$ cat config.mk
export PLATFORM = ihp-sg13g2
export DESIGN_NAME = obi_data_arbiter
export DESIGN_NICKNAME = d
export VERILOG_FILES = /design/src/rtl/obi_pkg.sv /design/src/rtl/obi_id_fifo.sv /design/src/rtl/obi_data_arbiter.sv
export SDC_FILE = /design/constraint.sdc
export NUM_CORES = 1
export LEC_CHECK = 0
export BUFFER_PORTS_ARGS = -buffer_cell sg13g2_buf_2
export CORE_ASPECT_RATIO = 1.4
export CORE_MARGIN = 20
export CORE_UTILIZATION = 35
export CTS_CLUSTER_DIAMETER = 30
export DETAILED_ROUTE_END_ITERATION = 16
export PLACE_DENSITY = 0.86
export REMOVE_ABC_BUFFERS = 1
export SKIP_CTS_REPAIR_TIMING = 1
export SLEW_MARGIN = 15
export SYNTH_ARGS = -nofsm -noshare
export SYNTH_HDL_FRONTEND = slang
export SYNTH_SLANG_ARGS = --single-unit
$ cat constraint.sdc
create_clock -name clk -period 1.3 [get_ports clk]
set_input_delay 0.26 -clock clk [delete_from_list [all_inputs] [get_ports clk]]
set_output_delay 0.26 -clock clk [all_outputs]
set_load 0.02 [all_outputs]
$ cat src/rtl/obi_pkg.sv
`default_nettype none
// ============================================================================
// Module      : obi_pkg
// Description : Shared types and constants for the OBI data-port arbiter.
// Revision    : 1.0 - initial release
// ============================================================================
package obi_pkg;

    localparam int NUM_MASTERS = 2;
    localparam int OBI_ADDR_W  = 32;
    localparam int OBI_DATA_W  = 32;

    // Master ID: 0 = LSU, 1 = secondary master
    typedef logic mid_t;

    typedef struct packed {
        logic [OBI_ADDR_W-1:0]   addr;
        logic                    we;
        logic [OBI_DATA_W/8-1:0] be;
        logic [OBI_DATA_W-1:0]   wdata;
    } obi_req_t;

endpackage
`default_nettype wire

$ cat src/rtl/obi_id_fifo.sv
`default_nettype none
// ============================================================================
// Module      : obi_id_fifo
// Description : In-order FIFO of granted master IDs used to steer responses.
// Revision    : 1.0 - initial release
// ============================================================================
module obi_id_fifo
    import obi_pkg::*;
#(
    parameter int DEPTH = 2
) (
    input  logic                       clk,
    input  logic                       rst,
    input  logic                       push,
    input  logic                       pop,
    input  mid_t                       din,
    output mid_t                       head,
    output logic [$clog2(DEPTH+1)-1:0] count,
    output logic                       full,
    output logic                       empty
);

    localparam int c_PTR_W = (DEPTH > 1) ? $clog2(DEPTH) : 1;
    localparam int c_CNT_W = $clog2(DEPTH + 1);

    mid_t               r_mem [DEPTH];
    logic [c_PTR_W-1:0] r_wr_ptr;
    logic [c_PTR_W-1:0] r_rd_ptr;
    logic [c_CNT_W-1:0] r_count;

    // Pointers wrap modulo DEPTH, which need not be a power of two
    function automatic logic [c_PTR_W-1:0] ptr_inc(input logic [c_PTR_W-1:0] p);
        return (p == c_PTR_W'(DEPTH - 1)) ? '0 : p + 1'b1;
    endfunction

    always_ff @(posedge clk) begin
        if (push) begin
            r_mem[r_wr_ptr] <= din;
        end
    end

    always_ff @(posedge clk) begin
        if (rst) begin
            r_wr_ptr <= '0;
            r_rd_ptr <= '0;
            r_count  <= '0;
        end else begin
            if (push) begin
                r_wr_ptr <= ptr_inc(r_wr_ptr);
            end
            if (pop) begin
                r_rd_ptr <= ptr_inc(r_rd_ptr);
            end
            case ({push, pop})
                2'b10:   r_count <= r_count + 1'b1;
                2'b01:   r_count <= r_count - 1'b1;
                default: r_count <= r_count;
            endcase
        end
    end

    assign head  = r_mem[r_rd_ptr];
    assign count = r_count;
    assign full  = (r_count == c_CNT_W'(DEPTH));
    assign empty = (r_count == '0);

endmodule
`default_nettype wire

$ cat src/rtl/obi_data_arbiter.sv
`default_nettype none
// ============================================================================
// Module      : obi_data_arbiter
// Description : Round-robin arbiter sharing one OBI data port between the LSU
//               (m0) and a secondary master (m1), with in-order response steering.
// Revision    : 1.0 - initial release
// ============================================================================
module obi_data_arbiter
    import obi_pkg::*;
#(
    parameter int MAX_OUTSTANDING = 2,
    parameter int ADDR_W          = 32,
    parameter int DATA_W          = 32
) (
    input  logic                               clk,
    input  logic                               rst,
    input  logic [NUM_MASTERS-1:0]             m_req_i,
    input  logic [NUM_MASTERS*ADDR_W-1:0]      m_addr_i,
    input  logic [NUM_MASTERS-1:0]             m_we_i,
    input  logic [NUM_MASTERS*(DATA_W/8)-1:0]  m_be_i,
    input  logic [NUM_MASTERS*DATA_W-1:0]      m_wdata_i,
    output logic [NUM_MASTERS-1:0]             m_gnt_o,
    output logic [NUM_MASTERS-1:0]             m_rvalid_o,
    output logic [DATA_W-1:0]                  m_rdata_o,
    output logic                               data_req_o,
    output logic [ADDR_W-1:0]                  data_addr_o,
    output logic                               data_we_o,
    output logic [DATA_W/8-1:0]                data_be_o,
    output logic [DATA_W-1:0]                  data_wdata_o,
    input  logic                               data_gnt_i,
    input  logic                               data_rvalid_i,
    input  logic [DATA_W-1:0]                  data_rdata_i,
    output logic                               busy_o,
    output logic                               spurious_o
);

    localparam int c_BE_W  = DATA_W / 8;
    localparam int c_CNT_W = $clog2(MAX_OUTSTANDING + 1);

    mid_t               r_rr_ptr;
    logic               r_lock;
    mid_t               r_locked_id;

    mid_t               w_sel;
    logic               w_req;
    logic               w_hs;
    logic               w_pop;
    mid_t               w_head;
    logic [c_CNT_W-1:0] w_count;
    logic               w_full;
    logic               w_empty;

    // A stalled request keeps its master selected until granted
    always_comb begin
        w_sel = 1'b0;
        if (r_lock) begin
            w_sel = r_locked_id;
        end else if (&m_req_i) begin
            w_sel = r_rr_ptr;
        end else if (m_req_i[1]) begin
            w_sel = 1'b1;
        end
    end

    // Full is not relieved by a same-cycle pop: keeps rvalid off the req path
    assign w_req = m_req_i[w_sel] & ~w_full & ~rst;
    assign w_hs  = w_req & data_gnt_i;
    assign w_pop = data_rvalid_i & ~w_empty & ~rst;

    always_ff @(posedge clk) begin
        if (rst) begin
            r_rr_ptr    <= 1'b0;
            r_lock      <= 1'b0;
            r_locked_id <= 1'b0;
        end else if (w_hs) begin
            r_rr_ptr <= ~w_sel;
            r_lock   <= 1'b0;
        end else if (w_req) begin
            r_lock      <= 1'b1;
            r_locked_id <= w_sel;
        end
    end

    obi_id_fifo #(
        .DEPTH (MAX_OUTSTANDING)
    ) u_id_fifo (
        .clk   (clk),
        .rst   (rst),
        .push  (w_hs),
        .pop   (w_pop),
        .din   (w_sel),
        .head  (w_head),
        .count (w_count),
        .full  (w_full),
        .empty (w_empty)
    );

    assign data_req_o   = w_req;
    assign data_addr_o  = rst ? '0 : (w_sel ? m_addr_i[2*ADDR_W-1:ADDR_W] : m_addr_i[ADDR_W-1:0]);
    assign data_we_o    = ~rst & m_we_i[w_sel];
    assign data_be_o    = rst ? '0 : (w_sel ? m_be_i[2*c_BE_W-1:c_BE_W] : m_be_i[c_BE_W-1:0]);
    assign data_wdata_o = rst ? '0 : (w_sel ? m_wdata_i[2*DATA_W-1:DATA_W] : m_wdata_i[DATA_W-1:0]);

    assign m_gnt_o    = {w_hs & w_sel, w_hs & ~w_sel};
    assign m_rvalid_o = {w_pop & w_head, w_pop & ~w_head};
    assign m_rdata_o  = rst ? '0 : data_rdata_i;

    assign busy_o     = ~rst & (w_count != '0);
    assign spurious_o = ~rst & data_rvalid_i & w_empty;

endmodule
`default_nettype wire

$ cat ihp-sg13g2_excerpts/config.mk
# Some lines of ihp-sg13g2/config.mk
# A value set with ?= is a default, which the design's own settings replace.
export DONT_USE_CELLS += \
sg13g2_lgcp_1 \
sg13g2_sighold \
sg13g2_slgcp_1 \
sg13g2_dfrbp_2
export IO_PLACER_V ?= Metal2
export IO_PLACER_H ?= Metal3
export CORE_MARGIN ?= 17.5
export PLACE_DENSITY ?= 0.65
export MIN_ROUTING_LAYER    ?= Metal2
export MAX_ROUTING_LAYER    ?= Metal5
$ cat ihp-sg13g2_excerpts/tech.lef
# Some lines of ihp-sg13g2/lef/sg13g2_tech.lef
LAYER Metal2
  TYPE ROUTING ;
  DIRECTION VERTICAL ;
  PITCH 0.48 ;
  WIDTH 0.20 ;
END Metal2
LAYER Metal3
  TYPE ROUTING ;
  DIRECTION HORIZONTAL ;
  PITCH 0.42 ;
  WIDTH 0.20 ;
END Metal3
LAYER Metal4
  TYPE ROUTING ;
  DIRECTION VERTICAL ;
  PITCH 0.48 ;
  WIDTH 0.20 ;
END Metal4
LAYER Metal5
  TYPE ROUTING ;
  DIRECTION HORIZONTAL ;
  PITCH 0.42 ;
  WIDTH 0.20 ;
END Metal5
# Some lines of ihp-sg13g2/lef/sg13g2_stdcell.lef
SITE CoreSite
  CLASS CORE ;
  SIZE 0.48 BY 3.78 ;
END CoreSite
$ cat ihp-sg13g2_excerpts/setRC.tcl
# Some lines of ihp-sg13g2/setRC.tcl
# Resistance in kohm and capacitance in pF, per um of wire. Final timing uses extracted values instead.
set_layer_rc -layer Metal2 -resistance 2.53519E-03 -capacitance 1.69121E-04
set_layer_rc -layer Metal3 -resistance 1.54329E-03 -capacitance 1.82832E-04
set_layer_rc -layer Metal4 -resistance 6.31424E-04 -capacitance 1.66454E-04
set_layer_rc -layer Metal5 -resistance 6.84051E-04 -capacitance 8.57431E-05
set_wire_rc -signal -resistance 2.07259E-03 -capacitance 1.73072E-04
set_wire_rc -clock -resistance 2.48603E-03 -capacitance 1.44812E-04
$ cat ihp-sg13g2_excerpts/cells.lib
/* An excerpt, not the whole library; the values are those that the flow read. It holds, for a
   selection of cell families, the type with the most total area after synthesis (run 1). Some cells
   of the worst setup path after synthesis (run 1) are included. Delay tables are given for some
   arcs of that path. Everything else is left out. */
/* ihp-sg13g2/lib/sg13g2_stdcell_typ_1p20V_25C.lib */
library (sg13g2_stdcell_typ_1p20V_25C) {
  delay_model : table_lookup;
  capacitive_load_unit (1,pf);
  leakage_power_unit : "1pW";
  time_unit : "1ns";
  voltage_unit : "1V";
  nom_temperature : 25;
  nom_voltage : 1.2;
  operating_conditions (sg13g2_stdcell_typ_1p20V_25C) {
    process : 1;
    temperature : 25;
    voltage : 1.2;
  }
  lu_table_template (TIMING_DELAY_7x7ds1) {
    variable_1 : input_net_transition;
    variable_2 : total_output_net_capacitance;
  }
  cell (sg13g2_a21oi_1) {
    area : 9.072;
    cell_leakage_power : 114.477;
    pin (Y) {
      direction : "output";
      function : "!((A1*A2)+B1)";
      timing () {
        related_pin : "A2";
        timing_sense : negative_unate;
        timing_type : combinational;
        cell_rise (TIMING_DELAY_7x7ds1) {
          index_1 ("0.0186, 0.0966, 0.174, 0.3294, 0.6408, 1.263, 2.5074");
          index_2 ("0.001, 0.0234, 0.039, 0.0648, 0.108, 0.18, 0.3");
          values ( \
            "0.0549455, 0.186451, 0.276798, 0.42621, 0.675843, 1.09195, 1.7847", \
            "0.0831245, 0.219637, 0.310125, 0.459486, 0.709508, 1.12567, 1.81979", \
            "0.100136, 0.247476, 0.338835, 0.488364, 0.738427, 1.15533, 1.84734", \
            "0.12236, 0.296557, 0.393826, 0.546295, 0.796906, 1.21322, 1.90683", \
            "0.149599, 0.375366, 0.487611, 0.654506, 0.914106, 1.33362, 2.02739", \
            "0.180584, 0.486707, 0.627909, 0.826543, 1.11728, 1.56075, 2.26428", \
            "0.221985, 0.635455, 0.826465, 1.08257, 1.43728, 1.94731, 2.70578" \
          );
        }
      }
    }
    pin (A1) {
      direction : "input";
      capacitance : 0.00301392;
      rise_capacitance : 0.00298592;
      fall_capacitance : 0.00304192;
    }
    pin (A2) {
      direction : "input";
      capacitance : 0.00304949;
      rise_capacitance : 0.00309582;
      fall_capacitance : 0.00300316;
    }
    pin (B1) {
      direction : "input";
      capacitance : 0.00287829;
      rise_capacitance : 0.0029488;
      fall_capacitance : 0.00280779;
    }
  }
  cell (sg13g2_buf_2) {
    area : 9.072;
    cell_leakage_power : 181.545;
    pin (X) {
      direction : "output";
      function : "A";
    }
    pin (A) {
      direction : "input";
      capacitance : 0.00261926;
      rise_capacitance : 0.002663;
      fall_capacitance : 0.00257552;
    }
  }
  cell (sg13g2_dfrbpq_1) {
    area : 48.9888;
    cell_leakage_power : 510.516;
    pin (Q) {
      direction : "output";
      function : "IQ";
    }
    pin (CLK) {
      direction : "input";
      capacitance : 0.00276968;
      rise_capacitance : 0.00296935;
      fall_capacitance : 0.00253673;
    }
    pin (D) {
      direction : "input";
      capacitance : 0.00141962;
      rise_capacitance : 0.00140953;
      fall_capacitance : 0.00142972;
    }
    pin (RESET_B) {
      direction : "input";
      capacitance : 0.00508666;
      rise_capacitance : 0.00509659;
      fall_capacitance : 0.00507838;
    }
    ff (IQ,IQN) {
      clear : "RESET_B'";
      clocked_on : "CLK";
      next_state : "D";
    }
  }
  cell (sg13g2_nand2_1) {
    area : 7.2576;
    cell_leakage_power : 81.2456;
    pin (Y) {
      direction : "output";
      function : "!(A*B)";
      timing () {
        related_pin : "B";
        timing_sense : negative_unate;
        timing_type : combinational;
        cell_fall (TIMING_DELAY_7x7ds1) {
          index_1 ("0.0186, 0.0966, 0.174, 0.3294, 0.6408, 1.263, 2.5074");
          index_2 ("0.001, 0.0234, 0.039, 0.0648, 0.108, 0.18, 0.3");
          values ( \
            "0.0350609, 0.128175, 0.191859, 0.297118, 0.473446, 0.766725, 1.25585", \
            "0.0596944, 0.16506, 0.229528, 0.335047, 0.5114, 0.805367, 1.2942", \
            "0.0739712, 0.196359, 0.264002, 0.370969, 0.547623, 0.84148, 1.33094", \
            "0.0923331, 0.247586, 0.323694, 0.43819, 0.618674, 0.913244, 1.40263", \
            "0.116725, 0.327295, 0.421046, 0.55329, 0.750662, 1.05624, 1.54838", \
            "0.151386, 0.445147, 0.56843, 0.735453, 0.970356, 1.31214, 1.83084", \
            "0.202186, 0.606791, 0.781096, 1.00635, 1.30755, 1.72415, 2.31785" \
          );
        }
      }
    }
    pin (A) {
      direction : "input";
      capacitance : 0.00288593;
      rise_capacitance : 0.00292764;
      fall_capacitance : 0.00284422;
    }
    pin (B) {
      direction : "input";
      capacitance : 0.00297812;
      rise_capacitance : 0.00309603;
      fall_capacitance : 0.0028602;
    }
  }
  cell (sg13g2_nor2b_1) {
    area : 9.072;
    cell_leakage_power : 130.258;
    pin (Y) {
      direction : "output";
      function : "!(A+!B_N)";
    }
    pin (A) {
      direction : "input";
      capacitance : 0.00292348;
      rise_capacitance : 0.00299738;
      fall_capacitance : 0.00284958;
    }
    pin (B_N) {
      direction : "input";
      capacitance : 0.00226593;
      rise_capacitance : 0.00229613;
      fall_capacitance : 0.00223574;
    }
  }
}
### Word level (Yosys, flattened, before mapping)

Memories as Yosys holds them, arrays and structs flattened. A register that Yosys moved wholly into a read port is not among the register bits.
Cells that the tools add are included.
Widths: inputs -> output; s select.

| cells by class | value |
|---|---|
| $add $sub $neg | 4 |
| order comparisons | 1 |
| eq/ne operators | 3 |
| multiplexer cells | 21 |
| bitwise gates (word level) | 19 |
| reduce and logical (&&, ||, !) cells | 6 |

Operators by type and width:

| kind | count |
|---|---|
| $mux 32 | 5 |
| $and 1x1->1 | 13 |
| $mux 1 | 13 |
| $mux 4 | 2 |
| $not 1->1 | 6 |
| $eq 2x2->1 const B | 2 |
| $pmux 2 s2 | 1 |
| $reduce_and 2->1 | 2 |
| $reduce_bool 2->1 | 2 |
| $add 1x1->1 const B | 2 |
| $add 2x1->2 const B | 1 |
| $eq 2x1->1 const B | 1 |
| $logic_not 2->1 | 1 |
| $lt 1x2->1 const B | 1 |
| $reduce_or 2->1 | 1 |
| $sub 2x1->2 const B | 1 |

| word-level totals | value |
|---|---|
| bits in registers | 7 |
| bits in writable memories | 2 |
| output and inout port bits | 108 |
| memories kept | 1 |

Memory list:

| memory | words | width | rd ports | clocked after Yosys merged registers in | write ports | line | RTL |
|---|---|---|---|---|---|---|---|
| u_id_fifo.r_mem | 2 | 1 | 1 | 1 | 1 | obi_id_fifo.sv:26 | `mid_t r_mem [DEPTH];` |

### Longest topological paths before layout

Gate-level depths: netlist (run 1).

| logic depth | value |
|---|---|
| depth after elaboration | 10 |
| gate-level depth with buffers | 6 |
| gate-level depth less buffers | 4 |

### Hierarchy

From an unflattened synthesis (run 1), not the netlist that was laid out.

| second synthesis, totals | value |
|---|---|
| cells, all modules | 337 |
| area, all modules | 4198.5 um^2 |

By module, submodules not included:

| module | times used | cells an instance | area each (um^2) | sequential area each (um^2) |
|---|---|---|---|---|
| obi_data_arbiter | 1 | 307 | 3607.0 | 147.0 |
| obi_id_fifo | 1 | 30 | 591.5 | 342.9 |

### Least setup slack after synthesis (run 1)

OpenSTA, ideal clock, no wires.

| timing path | value |
|---|---|
| path kind | in2out |
| start | input m_req_i[1] |
| end | output data_addr_o[0] |
| arrival | 0.951 ns |
| data required time | 1.040 ns |
| path slack | 0.089 ns |
| stages on the path | 6 |
| path through | nor2b_2 a21o_1 buf_2 buf_2 nand2_1 a21oi_1 |

| between the ends | value |
|---|---|
| cells in the longest elaborated chain, start to end | 5 |

Ends and longest elaborated chain:

| what | line | RTL |
|---|---|---|
| start: declaration | obi_data_arbiter.sv:17 | `input logic [NUM_MASTERS-1:0] m_req_i,` |
| $mux 1 or $reduce_and 2->1 (tied branches) | obi_data_arbiter.sv:60, obi_data_arbiter.sv:58 |  |
| $mux 1 * | obi_data_arbiter.sv:58 | `end else if (&m_req_i) begin` |
| $mux 1 * | obi_data_arbiter.sv:56 | `if (r_lock) begin` |
| $mux 32 * (2 in a row) | obi_data_arbiter.sv:99 | `assign data_addr_o = rst ? '0 : (w_sel ? m_addr_i[2*ADDR_W-1:ADDR_W] : m_addr_i[ADDR_W-1:0]);` |
| end: declaration | obi_data_arbiter.sv:26 | `output logic [ADDR_W-1:0] data_addr_o,` |

Every way passes the cells marked *; elsewhere a longest branch is shown, timed or not.

### Worst setup path after layout (run 1)

| timing path | value |
|---|---|
| start | register r_lock |
| end | output data_wdata_o[8] |

| between the ends | value |
|---|---|
| cells in the longest elaborated chain, start to end | 3 |

Ends and longest elaborated chain:

| what | line | RTL |
|---|---|---|
| start: declaration | obi_data_arbiter.sv:41 | `logic r_lock;` |
| start signal: assignment | obi_data_arbiter.sv:73 | `r_lock <= 1'b0;` |
| start signal: assignment | obi_data_arbiter.sv:77 | `r_lock <= 1'b0;` |
| start signal: assignment | obi_data_arbiter.sv:79 | `r_lock <= 1'b1;` |
| $mux 1 | obi_data_arbiter.sv:56 |  |
| $mux 32 (2 in a row) | obi_data_arbiter.sv:102 | `assign data_wdata_o = rst ? '0 : (w_sel ? m_wdata_i[2*DATA_W-1:DATA_W] : m_wdata_i[DATA_W-1:0]);` |
| end: declaration | obi_data_arbiter.sv:29 | `output logic [DATA_W-1:0] data_wdata_o,` |

Every way passes these cells.

### Cells and area after synthesis (run 1), for the excerpt's cell types

Cells by type:

| cell type | count | area (um^2) |
|---|---|---|
| nand2_1 | 140 | 1016.1 |
| a21oi_1 | 72 | 653.2 |
| dfrbpq_1 | 10 | 489.9 |
| nor2b_1 | 33 | 299.4 |
| buf_2 | 15 | 136.1 |
| types not in the excerpt (24) | 71 | 738.5 |
| total | 341 | 3333.1 |

### Cell delays on the worst setup path before layout (run 1)

OpenSTA, ideal clock, no wires.

| launch | value |
|---|---|
| path kind | in2out |
| arrival at the input port | 0.2600 ns |

Arc by arc:

| cell type | timing arc | edge in and out | input slew (ns) | load capacitance (pF) | arc delay (ns) |
|---|---|---|---|---|---|
| nor2b_2 | B_N -> Y | rise -> rise | 0.0000 | 0.0169 | 0.1166 |
| a21o_1 | A1 -> X | rise -> rise | 0.0912 | 0.0027 | 0.1194 |
| buf_2 | A -> X | rise -> rise | 0.0286 | 0.0247 | 0.0973 |
| buf_2 | A -> X | rise -> rise | 0.0614 | 0.0310 | 0.1229 |
| nand2_1 | B -> Y | rise -> fall | 0.0741 | 0.0030 | 0.0617 |
| a21oi_1 | A2 -> Y | fall -> rise | 0.0357 | 0.0200 | 0.1736 |

| at the end point | value |
|---|---|
| arrival | 0.9514 ns |
| data required time | 1.0400 ns |
| path slack | 0.0886 ns |

==> insert_results.sql, run 1 <==
INSERT INTO impl_metrics (metric_group, metric, value, unit) VALUES
('outcome', 'outcome', 'complete, but fails checks', ''),
('outcome', 'failed_checks', 'setup timing', ''),
('routing', 'detail_route.vias_per_cell', '5.95', ''),
('critical_path', 'timing.critical_path.arrival', '1.18', 'ns'),
('clock_tree', 'clkSlewWorstSetupHoldPaths', '0.04', 'ns'),
('layout', 'antenna_cells', '0', ''),
('layout', 'final_net_count', '854', ''),
('sta', 'max_fanout_violation_count', '0', ''),
('job', 'drv_cap', '0', ''),
('critical_path', 'critical_path_peak_fanout', '8', ''),
('sta', 'fin_worst_hold_slack', '0.319', 'ns'),
('clock_tree', 'clock_buffers_created_by_tritoncts', '3', ''),
('critical_path', 'category_of_the_worst_setup_path_launch_point', 'register', ''),
('placement', 'buffer_ports.inserted', '283', ''),
('sta', 'finalMaxSlewViolations', '0', ''),
('die', 'boundaryPins', '284', ''),
('global_routing', 'grt_overflow', '0', ''),
('sta', 'rsz0062_at_grt', 'true', ''),
('routing', 'dr_total_vias', '4024', ''),
('yosys', 'prevailing_post_synth_register_cell', 'sg13g2_dfrbpq_1', ''),
('placement', 'pre_cts_ws', '-0.110', 'ns'),
('clock_tree', 'cts_max_path_buffers', '2', ''),
('routing', 'drt-initial-drc-count', '411', ''),
('routing', 'drc_errors', '0', ''),
('routing', 'dr.pass1.iters', '5', ''),
('routing', 'per_cell_routed_wire_length', '34.3', 'um'),
('pwr', 'ir_worst_vdd', '0.00297', 'V'),
('sta', 'postLayoutSetupSlackWorst', '-0.140', 'ns'),
('sta', 'worst_slew_pin_slew', '0.268', 'ns'),
('routing', 'wirelength', '23200', 'um'),
('layout', 'area_growth', '136', '%'),
('global_routing', 'grt_usage', '12.6', '%'),
('clock_tree', 'ctsHtreeMaxLevel', '1', ''),
('layout', 'nFillCells', '278', ''),
('layout', 'seq_area', '494', 'um^2'),
('yosys', 'synth_cell_type_count', '29', ''),
('sta', 'fin_tns_setup', '-3.83', 'ns'),
('yosys', 'synthesis.area', '3330', 'um^2'),
('routing', 'final_antenna_violating_net_count', '0', ''),
('yosys', 'yosys.area.top_type', 'sg13g2_nand2_1', ''),
('sta', 'final-hold-violation-count', '0', ''),
('global_routing', 'grt_start_max_net_pins', '9', ''),
('layout', 'finish.instance_area', '7870', 'um^2'),
('yosys', 'syn_avg_cell_area', '9.77', 'um^2'),
('die', 'die-width', '122', 'um'),
('critical_path', 'worstSetupPathType', 'reg -> out', ''),
('sta', 'finalSetupViolCount', '70', ''),
('die', 'initial_core_util', '37.0', '%'),
('clock_tree', 'clock-root-buffer', 'sg13g2_buf_4', ''),
('yosys', 'yosysWarnings', '1', ''),
('critical_path', 'crit_required', '1.04', 'ns'),
('layout', 'multi_input_area', '2990', 'um^2'),
('yosys', 'synthCells', '341', ''),
('sta', 'fmax', '694', 'MHz'),
('placement', 'finalWeightedCongestion', '0.720', ''),
('placement', 'detailed_placer_s_ending_hpwl', '16600', 'um'),
('sta', 'slew-limit-headroom', '89.3', '%'),
('yosys', 'yosys-top-cells-area', 'sg13g2_nand2_1 30%, sg13g2_a21oi_1 20%, sg13g2_dfrbpq_1 15%', ''),
('routing', 'wl_metal2', '11200', 'um'),
('critical_path', 'reg2reg_slack', '0.11', 'ns'),
('yosys', 'synthMostInstantiatedCell', 'sg13g2_nand2_1', ''),
('die', 'nWellTaps', '0', ''),
('routing', 'dr.max_layer_used', 'Metal5', ''),
('worst_hold_path', 'min_path_type', 'reg -> reg', ''),
('die', 'num_rows', '29', ''),
('yosys', 'seq_area_frac_synth', '14.7', '%'),
('routing', 'dr_wl_metal3', '8780', 'um'),
('yosys', 'synth.cells.most_frequent', '140 x sg13g2_nand2_1, 72 x sg13g2_a21oi_1, 33 x sg13g2_nor2b_1, 15 x sg13g2_buf_2, 13 x sg13g2_buf_1', ''),
('pwr', 'power.density_cell_area', '251', 'nW/um^2'),
('global_routing', 'grt_first_pass_wirelength', '25800', 'um'),
('layout', 'drive_above_1_share', '64.8', '%');
## layout by cell type, fill, tap and decap left out, types with 9 or more instances in the layout
cell type       synthesis  routed
sg13g2_a21oi_1         72      28
sg13g2_a21oi_2          0      44
sg13g2_buf_1           13      38
sg13g2_buf_2           15     252
sg13g2_buf_8            3      56
sg13g2_nand2_1        140      76
sg13g2_nand2_2          0      64
sg13g2_nor2_1          10       9
sg13g2_nor2b_1         33      33
sg13g2_tiehi            1      10
## state kept, by name, summed over array words and instances, names as in the netlist, named ones only
signal,cells
r_lock,1
u_id_fifo.r_wr_ptr,1
u_id_fifo.count,2
r_locked_id,1
r_rr_ptr,1
u_id_fifo.r_rd_ptr,1
u_id_fifo.r_mem,2
## routing by layer
layer	global-route usage, %	vias up
Metal3	18.2	334
Metal5	0	-
Metal1	-	1777
Metal2	33.2	1893
Metal4	1.36	20
## final timing paths
path / startpoint / endpoint / cells after the start
max: r_lock / data_wdata_o[8] / 7
min: r_rr_ptr / r_rr_ptr / 2
max reg2reg: r_lock / u_id_fifo.r_mem[0] / 7
min reg2reg: r_rr_ptr / r_rr_ptr / 2
## critical path: stages (launching register included)
cell and delay [ns]:
sg13g2_dfrbpq_2 0.21, sg13g2_nor2b_2 0.09, sg13g2_a21o_2 0.18, sg13g2_buf_8 0.12, sg13g2_buf_8 0.08, sg13g2_nand2_1 0.06, sg13g2_a21oi_1 0.12, sg13g2_buf_2 0.14
## through the flow
step	power [mW]	instances	utilization (%)
6_report	1.98	676	87.5
5_1_grt	2.05	676	87.5
4_1_cts	1.55	667	70.5
3_5_place_dp	1.39	664	70.0
3_3_place_gp	1.37	664	70.0
2_1_floorplan	0.870	319	-
## cell families after synthesis
kind of cell / after synthesis / synth area share (%)
buffers and inverters: 36 / 10.0
DFF: 10 / 14.7
other: 1 / 0.218
and+or+nand+nor: 209 / 50.2
xor gates and xnor gates: 2 / 0.871
AOI/OAI and AO/OA: 80 / 22.4
muxes: 3 / 1.63
## final cells by class
| type | instances | area share (%) |
|---|---|---|
| Clock buffer | 3 | 0.553 |
| Timing Repair Buffer | 354 | 53.9 |
| Sequential cell | 10 | 6.27 |
| Tie cell | 10 | 0.922 |
| Multi-Input combinational cell | 294 | 37.9 |
| Inverter | 5 | 0.415 |
## where the power goes
part           internal, mW  switching (mW)
Combinational         0.713           0.645
Sequential            0.452          0.0111
Clock                0.0847          0.0701
(Power assumes the default switching activity.)
==> run 2, diff against run 1 <==
--- a/config.mk
+++ b/config.mk
@@ -8,13 +8,14 @@
 export BUFFER_PORTS_ARGS = -buffer_cell sg13g2_buf_2
 export CORE_ASPECT_RATIO = 1.4
 export CORE_MARGIN = 20
-export CORE_UTILIZATION = 35
+export CORE_UTILIZATION = 39
 export CTS_CLUSTER_DIAMETER = 30
 export DETAILED_ROUTE_END_ITERATION = 16
-export PLACE_DENSITY = 0.86
+export PLACE_DENSITY = 0.87
 export REMOVE_ABC_BUFFERS = 1
 export SKIP_CTS_REPAIR_TIMING = 1
 export SLEW_MARGIN = 15
 export SYNTH_ARGS = -nofsm -noshare
 export SYNTH_HDL_FRONTEND = slang
+export SYNTH_HIERARCHICAL = 1
 export SYNTH_SLANG_ARGS = --single-unit
==> run 2 against run 1 <==
The flow still finishes with violations (setup timing). Clock-buffer cell count is the same. Hold slack gained 0.0012 ns. Total power grew 21%. Design area grew 7.3%. Combinational power grew 29%. Area after synthesis grew 26%. Clock skew shrank 0.0036 ns. Largest power group unchanged.
==> insert_results.sql, run 2 <==
INSERT INTO impl_metrics (metric_group, metric, value, unit) VALUES
('yosys', 'prevailing_post_synth_register_cell', 'sg13g2_dfrbpq_1', ''),
('layout', 'drive_above_1_share', '76.3', '%'),
('placement', 'buffer_ports.inserted', '283', ''),
('sta', 'slew-limit-headroom', '89.0', '%'),
('layout', 'nFillCells', '358', ''),
('sta', 'max_fanout_violation_count', '0', ''),
('die', 'fp.coreArea', '10200', 'um^2'),
('global_routing', 'grt_util_metal4', '0.248', '%'),
('sta', 'fmax', '711', 'MHz'),
('clock_tree', 'clock_buffers_created_by_tritoncts', '3', ''),
('die', 'boundaryPins', '284', ''),
('clock_tree', 'clock_sinks', '10', ''),
('pwr', 'ir_worst_vdd', '0.00539', 'V'),
('sta', 'worst_slew_pin_slew', '0.275', 'ns'),
('layout', 'final_net_count', '850', ''),
('layout', 'seq_area', '494', 'um^2'),
('global_routing', 'first_global_vias', '3256', ''),
('job', 'drv_cap', '0', ''),
('global_routing', 'grt_start_max_net_pins', '9', ''),
('layout', 'area_growth', '101', '%'),
('critical_path', 'critical_path_peak_fanout', '8', ''),
('clock_tree', 'insertion_delay', '0.16', 'ns'),
('critical_path', 'crit_path_frequent_cell', 'sg13g2_buf_8', ''),
('critical_path', 'timing.critical_path.arrival', '1.15', 'ns'),
('sta', 'rsz0062_at_grt', 'true', ''),
('yosys', 'synth_seq_cells', '10', ''),
('layout', 'antenna_cells', '0', ''),
('global_routing', 'grt_first_pass_wirelength', '25800', 'um'),
('yosys', 'synthMostInstantiatedCell', 'sg13g2_nand2_1', ''),
('placement', 'finalWeightedCongestion', '0.648', ''),
('routing', 'detail_route.vias_per_cell', '5.67', ''),
('layout', 'finish.instance_area', '8450', 'um^2'),
('die', 'die-width', '128', 'um'),
('global_routing', 'gr-max-usage-layer', 'Metal2', ''),
('placement', 'detailed_placer_s_ending_hpwl', '17000', 'um'),
('pwr', 'power.density_cell_area', '284', 'nW/um^2'),
('sta', 'finClkSkew', '0.00138', 'ns'),
('die', 'initial_core_util', '41.0', '%'),
('sta', 'finalSetupViolCount', '71', ''),
('routing', 'drt-initial-drc-count', '331', ''),
('clock_tree', 'cts_max_path_buffers', '2', ''),
('yosys', 'yosysWarnings', '4', ''),
('global_routing', 'grt_usage', '11.5', '%'),
('pwr', 'totalPowerFinal', '2.40', 'mW'),
('sta', 'finalMaxSlewViolations', '0', ''),
('placement', 'pre_cts_ws', '-0.0807', 'ns'),
('pwr', 'power.leakage', '238', 'nW'),
('sta', 'postLayoutSetupSlackWorst', '-0.107', 'ns'),
('yosys', 'seq_area_frac_synth', '11.7', '%'),
('global_routing', 'grt_overflow', '0', ''),
('critical_path', 'slowest_stage', 'sg13g2_dfrbpq_1', ''),
('routing', 'dr.pass1.iters', '5', ''),
('critical_path', 'max_stage_delay', '0.19', 'ns'),
('outcome', 'outcome', 'complete, but fails checks', ''),
('routing', 'final_antenna_violating_net_count', '0', ''),
('global_routing', 'antenna_found_initial', '0', ''),
('critical_path', 'reg2reg_slack', '0.06', 'ns'),
('layout', 'final_core_utilization', '82.5', '%'),
('critical_path', 'category_of_the_worst_setup_path_launch_point', 'register', ''),
('placement', 'dp.cells', '663', ''),
('yosys', 'yosys-top-cells-area', 'sg13g2_a21oi_2 24%, sg13g2_nand2_2 18%, sg13g2_nand2_1 12%', ''),
('sta', 'timing.final.crit_period', '1.41', 'ns'),
('yosys', 'synth.cells.most_frequent', '72 x sg13g2_nand2_1, 70 x sg13g2_a21oi_2, 69 x sg13g2_nand2_2, 40 x sg13g2_nor2b_1, 12 x sg13g2_nor2_1', ''),
('layout', 'most_frequent_standard_cell_in_the_layout_excluding_fill_and_tap_cells', 'sg13g2_buf_2', ''),
('die', 'die_area', '20800', 'um^2'),
('routing', 'drc_errors', '0', ''),
('yosys', 'synthCells', '337', ''),
('sta', 'share_of_the_clock_period_used_by_the_worst_path_after_layout', '108', '%'),
('yosys', 'syn_avg_cell_area', '12.5', 'um^2'),
('critical_path', 'crit_required', '1.04', 'ns'),
('routing', 'wirelength', '23000', 'um'),
('yosys', 'yosys.area.top_type', 'sg13g2_a21oi_2', ''),
('critical_path', 'worstSetupPathType', 'reg -> out', ''),
('clock_tree', 'tritoncts_clock_tree', 'built', ''),
('global_routing', 'grt.metal3_usage', '15.2', '%'),
('yosys', 'synth_top_cell_area_share', '24.2', '%'),
('layout', 'layout.cells.most_common_list', '242 x sg13g2_buf_2, 106 x sg13g2_nand2_2, 70 x sg13g2_a21oi_2, 70 x sg13g2_buf_8, 39 x sg13g2_nor2b_1', ''),
('yosys', 'synthesis.area', '4200', 'um^2'),
('critical_path', 'critPathTopFamily', 'buffers and inverters', ''),
('critical_path', 'cp.buffers_inverters', '5', ''),
('clock_tree', 'clock-root-buffer', 'sg13g2_buf_4', ''),
('placement', 'dpl-instance-area', '7090', 'um^2'),
('worst_hold_path', 'min_path_type', 'reg -> reg', ''),
('sta', 'final-hold-violation-count', '0', ''),
('critical_path', 'critical_path.endpoint_type', 'primary output', ''),
('die', 'nWellTaps', '0', ''),
('layout', 'fin_cells', '672', ''),
('critical_path', 'crit_path_cell_trace', 'nand2b_1 > a21oi_2 > buf_8 > inv_16 > buf_8 > buf_8 > nand2_2 > a21oi_2 > buf_8', ''),
('outcome', 'failed_checks', 'setup timing', ''),
('global_routing', 'gr-usage-metal2', '32.7', '%'),
('yosys', 'synth_cell_type_count', '28', ''),
('die', 'num_rows', '31', ''),
('die', 'die_height', '163', 'um'),
('layout', 'multi_input_area', '3230', 'um^2'),
('clock_tree', 'ctsHtreeMaxLevel', '1', ''),
('routing', 'per_cell_routed_wire_length', '34.2', 'um'),
('routing', 'dr_total_vias', '3807', ''),
('sta', 'fin_tns_setup', '-4.73', 'ns'),
('sta', 'fin_worst_hold_slack', '0.320', 'ns'),
('clock_tree', 'clkSlewWorstSetupHoldPaths', '0.04', 'ns');
[run 2: power by group]
group          internal, mW  total, mW  switching, mW
clock                0.0846      0.148         0.0636
sequential            0.477      0.499         0.0221
combinational         0.940       1.75          0.808
[run 2: area by class of cell]
class                           count  share of cell area, %
Clock buffer                        3                  0.515
Sequential cell                    10                   5.84
Timing Repair Buffer              351                   53.7
Tie cell                           10                  0.859
Inverter                            7                  0.795
Multi-Input combinational cell    291                   38.3
[run 2: final timing paths]
kind,start,endpoint,depth (start not counted)
worst max-delay path,r_rr_ptr,data_wdata_o[15],9
worst min-delay path,r_locked_id,r_locked_id,2
worst max register to register,u_id_fifo/count[1],u_id_fifo/count[1],8
worst min register to register,r_locked_id,r_locked_id,2
[run 2: kinds of logic after synthesis]
| family | Yosys count | share of synthesized area [%] |
|---|---|---|
| AOI/OAI and AO/OA | 74 | 25.4 |
| other | 2 | 0.346 |
| and+or+nand+nor | 208 | 44.8 |
| DFF | 10 | 11.7 |
| muxes | 5 | 2.16 |
| xor gates and xnor gates | 4 | 1.38 |
| buffers and inverters | 34 | 14.3 |
[run 2: worst register-to-register path: stages (launching register included)]
cell and delay (ns):
sg13g2_dfrbpq_1 0.22, sg13g2_nor2b_2 0.11, sg13g2_or2_1 0.13, sg13g2_nand2b_1 0.11, sg13g2_nor3_1 0.10, sg13g2_buf_2 0.12, sg13g2_nor2b_1 0.11, sg13g2_a22oi_1 0.09
sg13g2_mux2_1 0.14
[run 2: metal layers]
metal | vias to the layer above | wire length, um | part of all wire [%]
Metal4 | 0 | 1870 | 8.1
Metal1 | 1747 | - | -
Metal3 | 257 | 8070 | 35
Metal2 | 1803 | 13100 | 57
Metal5 | - | 0 | 0
